File: src/rtl/bus_port_pkg.sv
// Shared types and helpers for the per-device bus port: destination ID
// extraction and the saturating drop-counter type.
package bus_port_pkg;

   localparam int ID_W    = 8;
   localparam int PKT_MAX = 64;

   typedef logic [7:0] sat_cnt_t;

   // Packet is passed zero-extended to PKT_MAX; w is the real packet width.
   function automatic logic [ID_W-1:0] dest_of(input logic [PKT_MAX-1:0] pkt,
                                                input int unsigned       w);
      return ID_W'(pkt >> (w - ID_W));
   endfunction

   function automatic sat_cnt_t sat_inc(input sat_cnt_t c);
      return (c == 8'hFF) ? c : c + 8'd1;
   endfunction

endpackage

File: src/rtl/sync_fifo.sv
// Show-ahead synchronous FIFO with wrap-bit pointers. A read and a write in
// the same cycle are both honoured, even when the FIFO is full.
module sync_fifo #(
   parameter int width = 16,
   parameter int depth = 4
) (
   input  logic             clk,
   input  logic             reset,
   input  logic             wr,
   input  logic [width-1:0] din,
   input  logic             rd,
   output logic [width-1:0] dout,
   output logic             full,
   output logic             empty
);

   localparam int AW = $clog2(depth);
   localparam logic [AW:0] PTR_ONE = (AW+1)'(1);

   logic [width-1:0] mem [depth];
   logic [AW:0]      wr_ptr;
   logic [AW:0]      rd_ptr;
   logic             rd_en;
   logic             wr_en;

   assign empty = (wr_ptr == rd_ptr);
   assign full  = (wr_ptr[AW-1:0] == rd_ptr[AW-1:0]) && (wr_ptr[AW] != rd_ptr[AW]);

   // A read in the same cycle frees the slot a full-FIFO write needs.
   assign rd_en = rd && !empty;
   assign wr_en = wr && (!full || rd_en);

   assign dout = mem[rd_ptr[AW-1:0]];

   always_ff @(posedge clk or negedge reset) begin
      if (!reset) begin
         wr_ptr <= '0;
         rd_ptr <= '0;
      end else begin
         if (wr_en) wr_ptr <= wr_ptr + PTR_ONE;
         if (rd_en) rd_ptr <= rd_ptr + PTR_ONE;
      end
   end

   always_ff @(posedge clk) begin
      if (wr_en) mem[wr_ptr[AW-1:0]] <= din;
   end

endmodule

File: src/rtl/bus_dev_port.sv
// Per-device bus front end: TX FIFO toward the arbiter, destination-filtered
// RX FIFO toward the device, and saturating drop counters.
module bus_dev_port
   import bus_port_pkg::*;
#(
   parameter int            pckg_sz   = 16,
   parameter int            depth     = 4,
   parameter logic [7:0]    id        = 8'd0,
   parameter logic [7:0]    broadcast = 8'hFF
) (
   input  logic               clk,
   input  logic               reset,
   input  logic               dev_wr,
   input  logic [pckg_sz-1:0] dev_din,
   output logic               dev_full,
   output logic               pndng,
   output logic [pckg_sz-1:0] D_pop,
   input  logic               pop,
   input  logic               push,
   input  logic [pckg_sz-1:0] D_push,
   input  logic               dev_rd,
   output logic [pckg_sz-1:0] dev_dout,
   output logic               dev_rx_vld,
   output sat_cnt_t           ovf_cnt,
   output sat_cnt_t           mis_cnt
);

   // Handshakes: a transfer happens at a posedge where the consumer strobe
   // (pop / dev_rd) is high while the producer flag (pndng / dev_rx_vld) is
   // high; strobes against an empty side are ignored. push has no ready and
   // is always sampled.

   logic [pckg_sz-1:0] tx_dout;
   logic               tx_empty;
   logic [pckg_sz-1:0] rx_dout;
   logic               rx_empty;
   logic               rx_full;
   logic [ID_W-1:0]    dest;
   logic               dest_ok;
   logic               rx_wr;
   logic               ovf_inc;
   logic               mis_inc;

   sync_fifo #(.width(pckg_sz), .depth(depth)) u_tx_fifo (
      .clk   (clk),
      .reset (reset),
      .wr    (dev_wr),
      .din   (dev_din),
      .rd    (pop),
      .dout  (tx_dout),
      .full  (dev_full),
      .empty (tx_empty)
   );

   assign dest    = dest_of(PKT_MAX'(D_push), pckg_sz);
   assign dest_ok = (dest == id) || (dest == broadcast);
   assign rx_wr   = push && dest_ok;
   // A full RX only overflows if the device is not reading in the same cycle.
   assign ovf_inc = rx_wr && rx_full && !dev_rd;
   assign mis_inc = push && !dest_ok;

   sync_fifo #(.width(pckg_sz), .depth(depth)) u_rx_fifo (
      .clk   (clk),
      .reset (reset),
      .wr    (rx_wr),
      .din   (D_push),
      .rd    (dev_rd),
      .dout  (rx_dout),
      .full  (rx_full),
      .empty (rx_empty)
   );

   assign pndng      = !tx_empty;
   assign D_pop      = tx_empty ? '0 : tx_dout;
   assign dev_rx_vld = !rx_empty;
   assign dev_dout   = rx_empty ? '0 : rx_dout;

   always_ff @(posedge clk or negedge reset) begin
      if (!reset) begin
         ovf_cnt <= '0;
         mis_cnt <= '0;
      end else begin
         if (ovf_inc) ovf_cnt <= sat_inc(ovf_cnt);
         if (mis_inc) mis_cnt <= sat_inc(mis_cnt);
      end
   end

endmodule

File: config.mk
export PLATFORM = ihp-sg13g2
export DESIGN_NAME = bus_dev_port
export DESIGN_NICKNAME = d
export VERILOG_FILES = /design/src/rtl/bus_port_pkg.sv /design/src/rtl/sync_fifo.sv /design/src/rtl/bus_dev_port.sv
export SDC_FILE = /design/constraint.sdc
export NUM_CORES = 1
export LEC_CHECK = 0
export BUFFER_PORTS_ARGS = -buffer_cell sg13g2_buf_4
export CORE_UTILIZATION = 35
export DETAILED_ROUTE_END_ITERATION = 10
export GPL_TIMING_DRIVEN = 1
export PLACE_DENSITY = 0.54
export SLEW_MARGIN = 20
export SYNTH_ARGS = -nofsm -noshare
export SYNTH_HDL_FRONTEND = slang
export SYNTH_SLANG_ARGS = --single-unit
File: constraint.sdc
create_clock -name clk -period 1.3 [get_ports clk]
set_input_delay 0.065 -clock clk [delete_from_list [all_inputs] [get_ports clk]]
set_output_delay 0.065 -clock clk [all_outputs]
set_load 0.02 [all_outputs]
==> impl_metrics.env, run 1 <==
export IMPL_crit_required_ps=1240
export IMPL_reg2reg_to="u_rx_fifo.mem[1][9]$_DFFE_PP_"
export IMPL_grt_pass1_vias=5415
export IMPL_min_period_ps=1327
export IMPL_drc_errors=0
export IMPL_antenna_found_initial=0
export IMPL_finalSetupViolations=15
export IMPL_area_growth_pct=38.27
export IMPL_num_rows=51
export IMPL_holdPathStages=4
export IMPL_path_cells="xor2_1, buf_1, nand3b_1, buf_8, buf_8, and2_2, buf_8"
export IMPL_clk_latency_ps=370
export IMPL_die_area_sq_um=53280
export IMPL_cp_slowest_stage_delay_ps=190
export IMPL_num_vias=4712
export IMPL_cap_violations=0
export IMPL_core_area_sq_um=37660
export IMPL_seqCellArea_sq_um=7657
export IMPL_r2r_start="u_rx_fifo.rd_ptr[1]$_DFFE_PN0P_"
export IMPL_hold_path_class="input port to register"
export IMPL_track_usage=0.06047
export IMPL_final_setup_tns_ps=-189.2
export IMPL_critPathCaptureType="output port"
export IMPL_synth_top_area_frac=0.5693
export IMPL_worst_r2r_setup_slack_ps=40
export IMPL_final_cells=857
export IMPL_h_tree_depth=5
export IMPL_drive_above_1_share=0.2532
export IMPL_cp_start_kind="register"
export IMPL_wl_metal4_um=53
export IMPL_wirelength_mm=23.87
export IMPL_fp_dieW_um=230.8
export IMPL_wl_metal3_mm=10.59
export IMPL_power_net_switching_w=0.004411
export IMPL_dp_worst_setup_slack_ps=-43.42
export IMPL_dpl_cell_area_sq_um=15630
export IMPL_synth_largest_area_cell="dfrbpq_1"
export IMPL_wirelength_metal2_mm=13.22
export IMPL_grt_setup_unrepaired="true"
export IMPL_nWellTaps=0
export IMPL_viasPerCell=5.498
export IMPL_fin_crit_sh=1.021
export IMPL_grt_overflow=0
export IMPL_reg2regPathDepth=8
export IMPL_layout_filler_cells=2071
export IMPL_cts_sinks=156
export IMPL_power_density_nw_per_um2=1095
export IMPL_violations="fanout limit, setup timing"
export IMPL_worstSetupEndpoint="dev_dout[15]"
export IMPL_comb_power_share=0.306
export IMPL_synth_warnings=1
export IMPL_n_antenna_cell=0
export IMPL_worst_slack_ps=-27.04
export IMPL_cp_arrival_ps=1260
export IMPL_drt_initial_drc_count=207
export IMPL_status="complete, but fails checks"
export IMPL_boundaryPins=89
export IMPL_drv_slew=0
export IMPL_clockBufferDepth=3
export IMPL_synth_seq_cells=156
export IMPL_multi_input_area_sq_um=5140
export IMPL_dp_hpwl_mm=17.46
export IMPL_seqPwrFrac=0.435
export IMPL_gp_congestion=0.4955
export IMPL_grt_start_max_net_pins=17
export IMPL_power_w=0.02032
export IMPL_maxSlewHeadroom=0.8516
export IMPL_clk_pin_slew_ps=30
export IMPL_portBuffers=88
export IMPL_cts_tree="built"
export IMPL_ir_drop_mv=18.56
export IMPL_grt_pass1_wl_mm=37.66
export IMPL_hold_viol=0
export IMPL_max_freq_ghz=0.7536
export IMPL_fin_area_sq_um=18560
export IMPL_avgSynthCellArea_sq_um=26.90
export IMPL_clock_power_share=0.259
export IMPL_drv_fanout=1
export IMPL_tightest_slew_ps=372.1
export IMPL_path_max_fanout=8
export IMPL_cpMostUsedCell="buf_8"
export IMPL_nets=893
export IMPL_leakagePower_nw=1350
export IMPL_synth_seq_area_share=0.5693
export IMPL_synth_cell_types=29
export IMPL_syn_cell_area_sq_um=13420
export IMPL_p_int_w=0.01591
export IMPL_cts_buffers=49
export IMPL_syn_inst=499
export IMPL_firstDrtPassIters=4
export IMPL_slowest_stage="dfrbpq_2"
export IMPL_placedCellCount=740
export IMPL_wl_per_cell_um=27.85
export IMPL_p_sw_frac=0.2170
export IMPL_cp_startpoint="u_rx_fifo.wr_ptr[2]$_DFFE_PN0P_"
export IMPL_cts_root_buf="buf_8"
export IMPL_die_y_um=230.8
export IMPL_setup_worst_path_class="register to output port"
export IMPL_worst_clock_skew_ps=3.805
export IMPL_final_antenna_net_count=0
export IMPL_synth_area_leaders="dfrbpq_1 57%, mux2_1 18%, mux4_1 9.1%, and2_1 2.4%, xnor2_1 2.2%"
export IMPL_start_util=0.3564
-- layout by cell type, fill, tap and decap left out, types with 8 or more instances in the layout --
| master | n |
|---|---|
| dfrbpq_1 | 148 |
| mux4_1 | 32 |
| buf_16 | 21 |
| tiehi | 128 |
| inv_1 | 14 |
| dlygate4sd3_1 | 36 |
| buf_2 | 11 |
| xnor2_1 | 20 |
| mux2_1 | 131 |
| dfrbpq_2 | 8 |
| nand4_1 | 15 |
| nand2_1 | 8 |
| buf_1 | 41 |
| xor2_1 | 9 |
| nor4_2 | 10 |
| buf_8 | 58 |
| and2_1 | 31 |
| buf_4 | 100 |
-- logic make-up (layout without fill, tap and decap cells) --
| logic type | Yosys count | count (layout) | share of synthesized area |
|---|---|---|---|
| AO/OA/AOI/OAI | 3 | 3 | 0.002160 |
| XOR/XNOR | 29 | 29 | 0.03136 |
| AND/OR/NAND/NOR | 97 | 97 | 0.07489 |
| flip-flops | 156 | 156 | 0.5693 |
| buffers and inverters | 50 | 281 | 0.05380 |
| other | 1 | 128 | 0.0005407 |
| multiplexers | 163 | 163 | 0.2679 |
-- worst min-delay path by stage --
stage / endpoint / start / slack (ps)
detailed placement: u_rx_fifo.rd_ptr[0]$_DFFE_PN0P_ / dev_rd / 270
CTS: u_rx_fifo.wr_ptr[0]$_DFFE_PN0P_ / push / 20
global route: u_rx_fifo.wr_ptr[0]$_DFFE_PN0P_ / push / 50
finish: u_rx_fifo.wr_ptr[0]$_DFFE_PN0P_ / push / 40
floorplan: mis_cnt[0]$_DFFE_PN0P_ / reset / 160
global placement: u_tx_fifo.rd_ptr[0]$_DFFE_PN0P_ / pop / 270
-- worst max-delay path, delay by kind of cell, from the launching register on --
kind                   cells  cell delay [ps]
buffers and inverters      4              370
AND/OR/NAND/NOR            2              230
flip-flops                 1              190
XOR/XNOR                   1              110
-- cell type report --
type,count,share of cell area
clock buffers,49,0.08104
tie cells,128,0.05005
flip-flops and latches,156,0.4126
repair buffers,218,0.1753
inverters,10,0.002933
multi-input cells,292,0.2770
clock inverters,4,0.001173
-- power groups by stage --
stage,clock (W),sequential [W],combinational (W)
4_1_cts,0.00536,0.00886,0.00580
6_report,0.00527,0.00884,0.00621
5_1_grt,0.00558,0.00895,0.00664
3_3_place_gp,0,0.00885,0.00536
3_5_place_dp,0,0.00889,0.00538
2_1_floorplan,0,0.00873,0.00376
-- timing repair --
| action | 4_1_cts | 5_1_grt |
|---|---|---|
| gates resized for setup | 45 | 53 |
| endpoints found under the setup margin | 43 | 171 |
| hold buffers | 36 | 0 |
| setup buffers | 9 | 22 |
| pin swaps | 7 | 18 |
| hold endpoints to repair | 124 | 0 |
-- cell usage after synthesis --
| library cell | n |
|---|---|
| nand4_1 | 15 |
| or4_1 | 1 |
| or2_1 | 2 |
| buf_2 | 6 |
| tiehi | 1 |
| nor2_1 | 1 |
| and2_1 | 36 |
| dfrbpq_1 | 156 |
| inv_1 | 10 |
| nor3_1 | 3 |
| mux2_1 | 131 |
| buf_16 | 3 |
| nand2b_1 | 3 |
| nand3b_1 | 2 |
| buf_8 | 11 |
| and4_1 | 6 |
| mux4_1 | 32 |
| nor4_2 | 4 |
| a22oi_1 | 1 |
| buf_1 | 10 |
| xor2_1 | 9 |
| and3_1 | 1 |
| xnor2_1 | 20 |
| nand2_1 | 8 |
| nor2b_1 | 1 |
| nand3_1 | 6 |
| buf_4 | 10 |
| nor4_1 | 8 |
| o21ai_1 | 2 |
-- stage by stage --
| stage | hold slack, ps | util |
|---|---|---|
| floorplan | 162.0 | - |
| global placement | 266.5 | 0.4150 |
| detailed placement | 270.6 | 0.4150 |
| CTS | 21.21 | 0.4778 |
| global route | 46.63 | 0.4928 |
| finish | 41.36 | 0.4928 |
-- state kept, by name, summed over array words and instances, names as in the netlist --
name / cells
u_rx_fifo.mem: 64
u_tx_fifo.mem: 64
mis_cnt: 8
ovf_cnt: 8
u_rx_fifo.rd_ptr: 3
u_rx_fifo.wr_ptr: 3
u_tx_fifo.rd_ptr: 3
u_tx_fifo.wr_ptr: 3
-- metal layers --
layer	track usage	share of wire	vias to the layer above
Metal1	-	-	2564
Metal2	0.1489	0.55	2130
Metal3	0.09819	0.44	18
Metal4	0	0.0022	0
Metal5	0	0	-
Note: power is estimated with default switching activity, not from simulation.
==> inputs of run 2 (changes only) <==
--- a/config.mk
+++ b/config.mk
@@ -10,6 +10,7 @@
 export DETAILED_ROUTE_END_ITERATION = 10
 export GPL_TIMING_DRIVEN = 1
 export PLACE_DENSITY = 0.54
+export SKIP_CTS_REPAIR_TIMING = 1
 export SLEW_MARGIN = 20
 export SYNTH_ARGS = -nofsm -noshare
 export SYNTH_HDL_FRONTEND = slang
==> run 2 against run 1 <==
  * The flow still finishes with violations (fanout limit, setup timing)
  * Die area unchanged
  * Combinational power fell by 4.8%
  * Clock power is essentially flat
  * Sequential power hardly changed
  * Wire length is 0.52% lower
  * Design area shrank 2.4%
  * Cell count decreased by 1.4%
  * First-iteration DRC count fell by 8.2%
  * Hold slack better by 3.0 ps
==> impl_metrics.env, run 2 (synthesis results as in run 1) <==
export IMPL_power_density_nw_per_um2=1105
export IMPL_cp_startpoint="u_tx_fifo.rd_ptr[0]$_DFFE_PN0P_"
export IMPL_final_cells=845
export IMPL_fin_crit_sh=1.018
export IMPL_cap_violations=0
export IMPL_dp_worst_setup_slack_ps=-43.42
export IMPL_boundaryPins=89
export IMPL_worst_clock_skew_ps=4.117
export IMPL_ir_drop_mv=13.11
export IMPL_clk_pin_slew_ps=30
export IMPL_grt_overflow=0
export IMPL_min_period_ps=1323
export IMPL_cts_sinks=156
export IMPL_cts_buffers=49
export IMPL_start_util=0.3564
export IMPL_dpl_cell_area_sq_um=15630
export IMPL_reg2reg_to="u_rx_fifo.mem[3][0]$_DFFE_PP_"
export IMPL_final_common_cell="dfrbpq_1"
export IMPL_mostFrequentLayoutCells="149 x dfrbpq_1, 131 x mux2_1, 128 x tiehi, 99 x buf_4, 48 x buf_8"
export IMPL_max_freq_ghz=0.7559
export IMPL_drc_errors=0
export IMPL_status="complete, but fails checks"
export IMPL_hold_path_class="input port to register"
export IMPL_die_area_sq_um=53280
export IMPL_viasPerCell=5.530
export IMPL_clockBufferDepth=3
export IMPL_hold_viol=0
export IMPL_critPathCaptureType="output port"
export IMPL_power_w=0.02002
export IMPL_grt_pass1_vias=5218
export IMPL_drv_fanout=1
export IMPL_maxSlewHeadroom=0.8802
export IMPL_whs_endpoint="u_rx_fifo.wr_ptr[0]$_DFFE_PN0P_"
export IMPL_reg2regPathDepth=7
export IMPL_violations="fanout limit, setup timing"
export IMPL_firstDrtPassIters=4
export IMPL_min_from="push"
export IMPL_finalSetupViolations=24
export IMPL_track_usage=0.05972
export IMPL_tightest_slew_ps=300.3
export IMPL_portBuffers=88
export IMPL_final_util=0.4810
export IMPL_r2r_start="u_rx_fifo.rd_ptr[2]$_DFFE_PN0P_"
export IMPL_cts_root_buf="buf_8"
export IMPL_setup_worst_path_class="register to output port"
export IMPL_num_rows=51
export IMPL_worst_r2r_setup_slack_ps=30
export IMPL_grt_setup_unrepaired="true"
export IMPL_leakagePower_nw=1367
export IMPL_drv_slew=0
export IMPL_area_growth_pct=34.97
export IMPL_wl_per_cell_um=28.10
export IMPL_cp_arrival_ps=1260
export IMPL_path_max_fanout=7
export IMPL_h_tree_depth=5
export IMPL_nets=881
export IMPL_num_vias=4673
export IMPL_core_area_sq_um=37660
export IMPL_wirelength_mm=23.74
export IMPL_antenna_found_initial=0
export IMPL_worst_slack_ps=-22.88
export IMPL_fin_area_sq_um=18120
export IMPL_drt_initial_drc_count=190
export IMPL_n_antenna_cell=0
export IMPL_nWellTaps=0
export IMPL_gp_congestion=0.4955
export IMPL_crit_required_ps=1240
export IMPL_cts_tree="built"
export IMPL_fp_dieW_um=230.8
export IMPL_holdPathStages=4
export IMPL_clk_latency_ps=370
export IMPL_grt_start_max_net_pins=17
export IMPL_dp_hpwl_mm=17.46
export IMPL_placedCellCount=740
export IMPL_grt_pass1_wl_mm=36.99
export IMPL_cp_start_kind="register"
export IMPL_die_y_um=230.8
export IMPL_final_antenna_net_count=0
export IMPL_drive_above_1_share=0.2343
==> run 2: per-stage QoR <==
stage	hold WS, ps	setup TNS, ps
floorplan	162.0	0
global placement	266.5	0
detailed placement	270.6	-566.2
CTS	-130.7	-10220
global route	48.04	-3227
finish	44.34	-226.4
==> run 2: routing by layer <==
layer | routed length [um] | global-route usage
Metal2 | 12980 | 0.1453
Metal3 | 10670 | 0.09832
Metal4 | 94 | 0
Metal5 | 0 | 0
==> run 2: worst max path at each step <==
stage	endpoint	slack [ps]	cells past startpoint
floorplan	u_rx_fifo.mem[0][10]$_DFFE_PP_	120	8
global placement	u_rx_fifo.mem[0][8]$_DFFE_PP_	4	7
detailed placement	u_rx_fifo.mem[1][9]$_DFFE_PP_	-40	7
CTS	D_pop[1]	-380	5
global route	dev_dout[15]	-110	7
finish	D_pop[4]	-20	6
==> run 2: layout make-up <==
type	instances	area (sq um)
Fill cell	2099	19540
Multi-Input combinational cell	292	5060
Tie cell	128	929.0
Timing Repair Buffer	206	2892
Sequential cell	156	7655
Clock buffer	49	1504
Clock inverter	4	21.77
Inverter	10	54.43
==> run 2: worst max-delay path, cell delays in order (launching register included) <==
cell and delay (ps):
dfrbpq_2 210, xnor2_1 140, nand3b_1 150, buf_8 130, buf_2 80, and2_2 90
buf_8 80
==> run 2: where the power goes <==
group / switching (W) / internal [W]
clock network: 0.00162 / 0.00365
registers: 0.000517 / 0.00832
logic: 0.00222 / 0.00368
==> inputs of run 3 (changes only) <==
--- a/config.mk
+++ b/config.mk
@@ -6,6 +6,7 @@
 export NUM_CORES = 1
 export LEC_CHECK = 0
 export BUFFER_PORTS_ARGS = -buffer_cell sg13g2_buf_4
+export CORE_ASPECT_RATIO = 0.7
 export CORE_UTILIZATION = 35
 export DETAILED_ROUTE_END_ITERATION = 10
 export GPL_TIMING_DRIVEN = 1
==> run 3 against run 2 <==
  * The run still ends with fanout limit, setup timing unresolved
  * Highest routed layer unchanged
  * Via count down 0.98%
  * Non-clock buffer count is 1 lower
  * Register-to-register slack about the same
==> impl_metrics.env, run 3 (synthesis results as in run 1) <==
export IMPL_cts_root_buf="buf_8"
export IMPL_multi_input_area_sq_um=5060
export IMPL_final_antenna_net_count=0
export IMPL_seqPwrFrac=0.437
export IMPL_wl_per_cell_um=28.71
export IMPL_drive_above_1_share=0.2299
export IMPL_boundaryPins=89
export IMPL_wl_metal3_mm=11.73
export IMPL_viasPerCell=5.482
export IMPL_whs_ps=59.91
export IMPL_die_y_um=198.8
export IMPL_cap_violations=0
export IMPL_layout_filler_cells=2001
export IMPL_hold_viol=0
export IMPL_drt_initial_drc_count=114
export IMPL_seqCellArea_sq_um=7657
export IMPL_firstDrtPassIters=4
export IMPL_finalSetupViolations=9
export IMPL_drc_errors=0
export IMPL_wirelength_mm=24.24
export IMPL_wirelength_metal2_mm=12.45
export IMPL_cts_sinks=156
export IMPL_critPathCaptureType="output port"
export IMPL_drv_fanout=1
export IMPL_power_density_nw_per_um2=1110
export IMPL_clock_power_share=0.261
export IMPL_area_growth_pct=35.63
export IMPL_hold_path_class="input port to register"
export IMPL_setup_worst_path_class="register to output port"
export IMPL_dp_hpwl_mm=18.01
export IMPL_power_net_switching_w=0.004426
export IMPL_path_max_fanout=8
export IMPL_n_antenna_cell=0
export IMPL_drv_slew=0
export IMPL_crit_family="buffers and inverters"
export IMPL_tightest_slew_ps=292.1
export IMPL_violations="fanout limit, setup timing"
export IMPL_grt_start_max_net_pins=17
export IMPL_cts_tree="built"
export IMPL_grt_overflow=0
export IMPL_worst_clock_skew_ps=4.494
export IMPL_fin_crit_sh=1.044
export IMPL_grt_pass1_wl_mm=36.73
export IMPL_grt_pass1_vias=5168
export IMPL_num_vias=4627
export IMPL_final_common_cell="dfrbpq_1"
export IMPL_ir_drop_mv=14.03
export IMPL_antenna_found_initial=0
export IMPL_nets=880
export IMPL_track_usage=0.05993
export IMPL_max_freq_ghz=0.7366
export IMPL_fp_dieW_um=269.1
export IMPL_die_area_sq_um=53500
export IMPL_crit_required_ps=1240
export IMPL_power_w=0.02021
export IMPL_leakagePower_nw=1341
export IMPL_worst_slack_ps=-57.56
export IMPL_slowest_stage="nand3b_1"
export IMPL_clk_latency_ps=370
export IMPL_num_rows=42
export IMPL_clk_pin_slew_ps=30
export IMPL_p_int_w=0.01578
export IMPL_start_util=0.3617
export IMPL_cp_arrival_ps=1290
export IMPL_status="complete, but fails checks"
export IMPL_core_area_sq_um=37110
export IMPL_comb_power_share=0.302
export IMPL_mostFrequentLayoutCells="148 x dfrbpq_1, 131 x mux2_1, 128 x tiehi, 94 x buf_4, 52 x buf_8"
export IMPL_grt_setup_unrepaired="true"
export IMPL_gp_congestion=0.4834
export IMPL_wl_metal4_um=60
export IMPL_cts_buffers=49
export IMPL_cp_slowest_stage_delay_ps=200
export IMPL_p_sw_frac=0.2190
export IMPL_nWellTaps=0
export IMPL_cpMostUsedCell="buf_8"
export IMPL_portBuffers=88
export IMPL_path_buf_inv=3
export IMPL_clockBufferDepth=3
export IMPL_route_top_layer_used="Metal4"
export IMPL_min_period_ps=1358
export IMPL_h_tree_depth=5
export IMPL_path_cells="xnor2_1, nand3b_1, buf_8, buf_16, and2_2, buf_8"
export IMPL_maxSlewHeadroom=0.8835
export IMPL_cp_start_kind="register"
[run 3: area by class of cell]
class / count / area share
Sequential cell: 156 / 0.4206
Multi-Input combinational cell: 292 / 0.2780
Clock inverter: 4 / 0.001196
Tie cell: 128 / 0.05103
Inverter: 10 / 0.002990
Clock buffer: 49 / 0.08262
Timing Repair Buffer: 205 / 0.1636
[run 3: final timing paths]
| path | slack [ps] | cells past startpoint | end | startpoint |
|---|---|---|---|---|
| max in group asynchronous | 680 | 4 | u_rx_fifo.wr_ptr[1]$_DFFE_PN0P_ | reset |
| max reg2reg | 30 | 7 | u_rx_fifo.mem[2][8]$_DFFE_PP_ | u_rx_fifo.rd_ptr[2]$_DFFE_PN0P_ |
| min | 60 | 4 | u_rx_fifo.wr_ptr[0]$_DFFE_PN0P_ | push |
| min in group asynchronous | 300 | 2 | ovf_cnt[5]$_DFFE_PN0P_ | reset |
| max | -60 | 6 | D_pop[13] | u_tx_fifo.wr_ptr[0]$_DFFE_PN0P_ |
| min reg2reg | 290 | 1 | u_rx_fifo.wr_ptr[2]$_DFFE_PN0P_ | u_rx_fifo.wr_ptr[2]$_DFFE_PN0P_ |
[run 3: tightest hold or removal path: stages]
cell and delay (ps):
buf_4 60, inv_1 110, nor3_1 80, xnor2_1 60
[run 3: power groups by stage]
stage          registers [W]  clock network, W  logic, W
2_1_floorplan        0.00873                 0   0.00376
3_3_place_gp         0.00885                 0   0.00547
3_5_place_dp         0.00887                 0   0.00550
4_1_cts              0.00882           0.00537   0.00553
5_1_grt              0.00893           0.00558   0.00654
6_report             0.00882           0.00527   0.00611
[run 3: metrics by stage]
step / setup TNS (ps) / area, sq um / setup slack [ps] / utilization / cells
after floorplan: 0 / 14340 / 123.9 / - / 626
after global placement: -345.0 / 15600 / -22.18 / 0.4205 / 737
after detailed placement: -657.6 / 15600 / -40.17 / 0.4205 / 737
after CTS: -9104 / 17130 / -338.3 / 0.4616 / 790
after global routing: -2901 / 18210 / -162.5 / 0.4906 / 844
final: -407.4 / 18210 / -57.56 / 0.4906 / 844
[run 3: metal layers]
layer   vias up  global-route usage
Metal1     2532                   -
Metal2     2079              0.1316
Metal3       16              0.1098
Metal4        0                   0
Metal5        -                   0
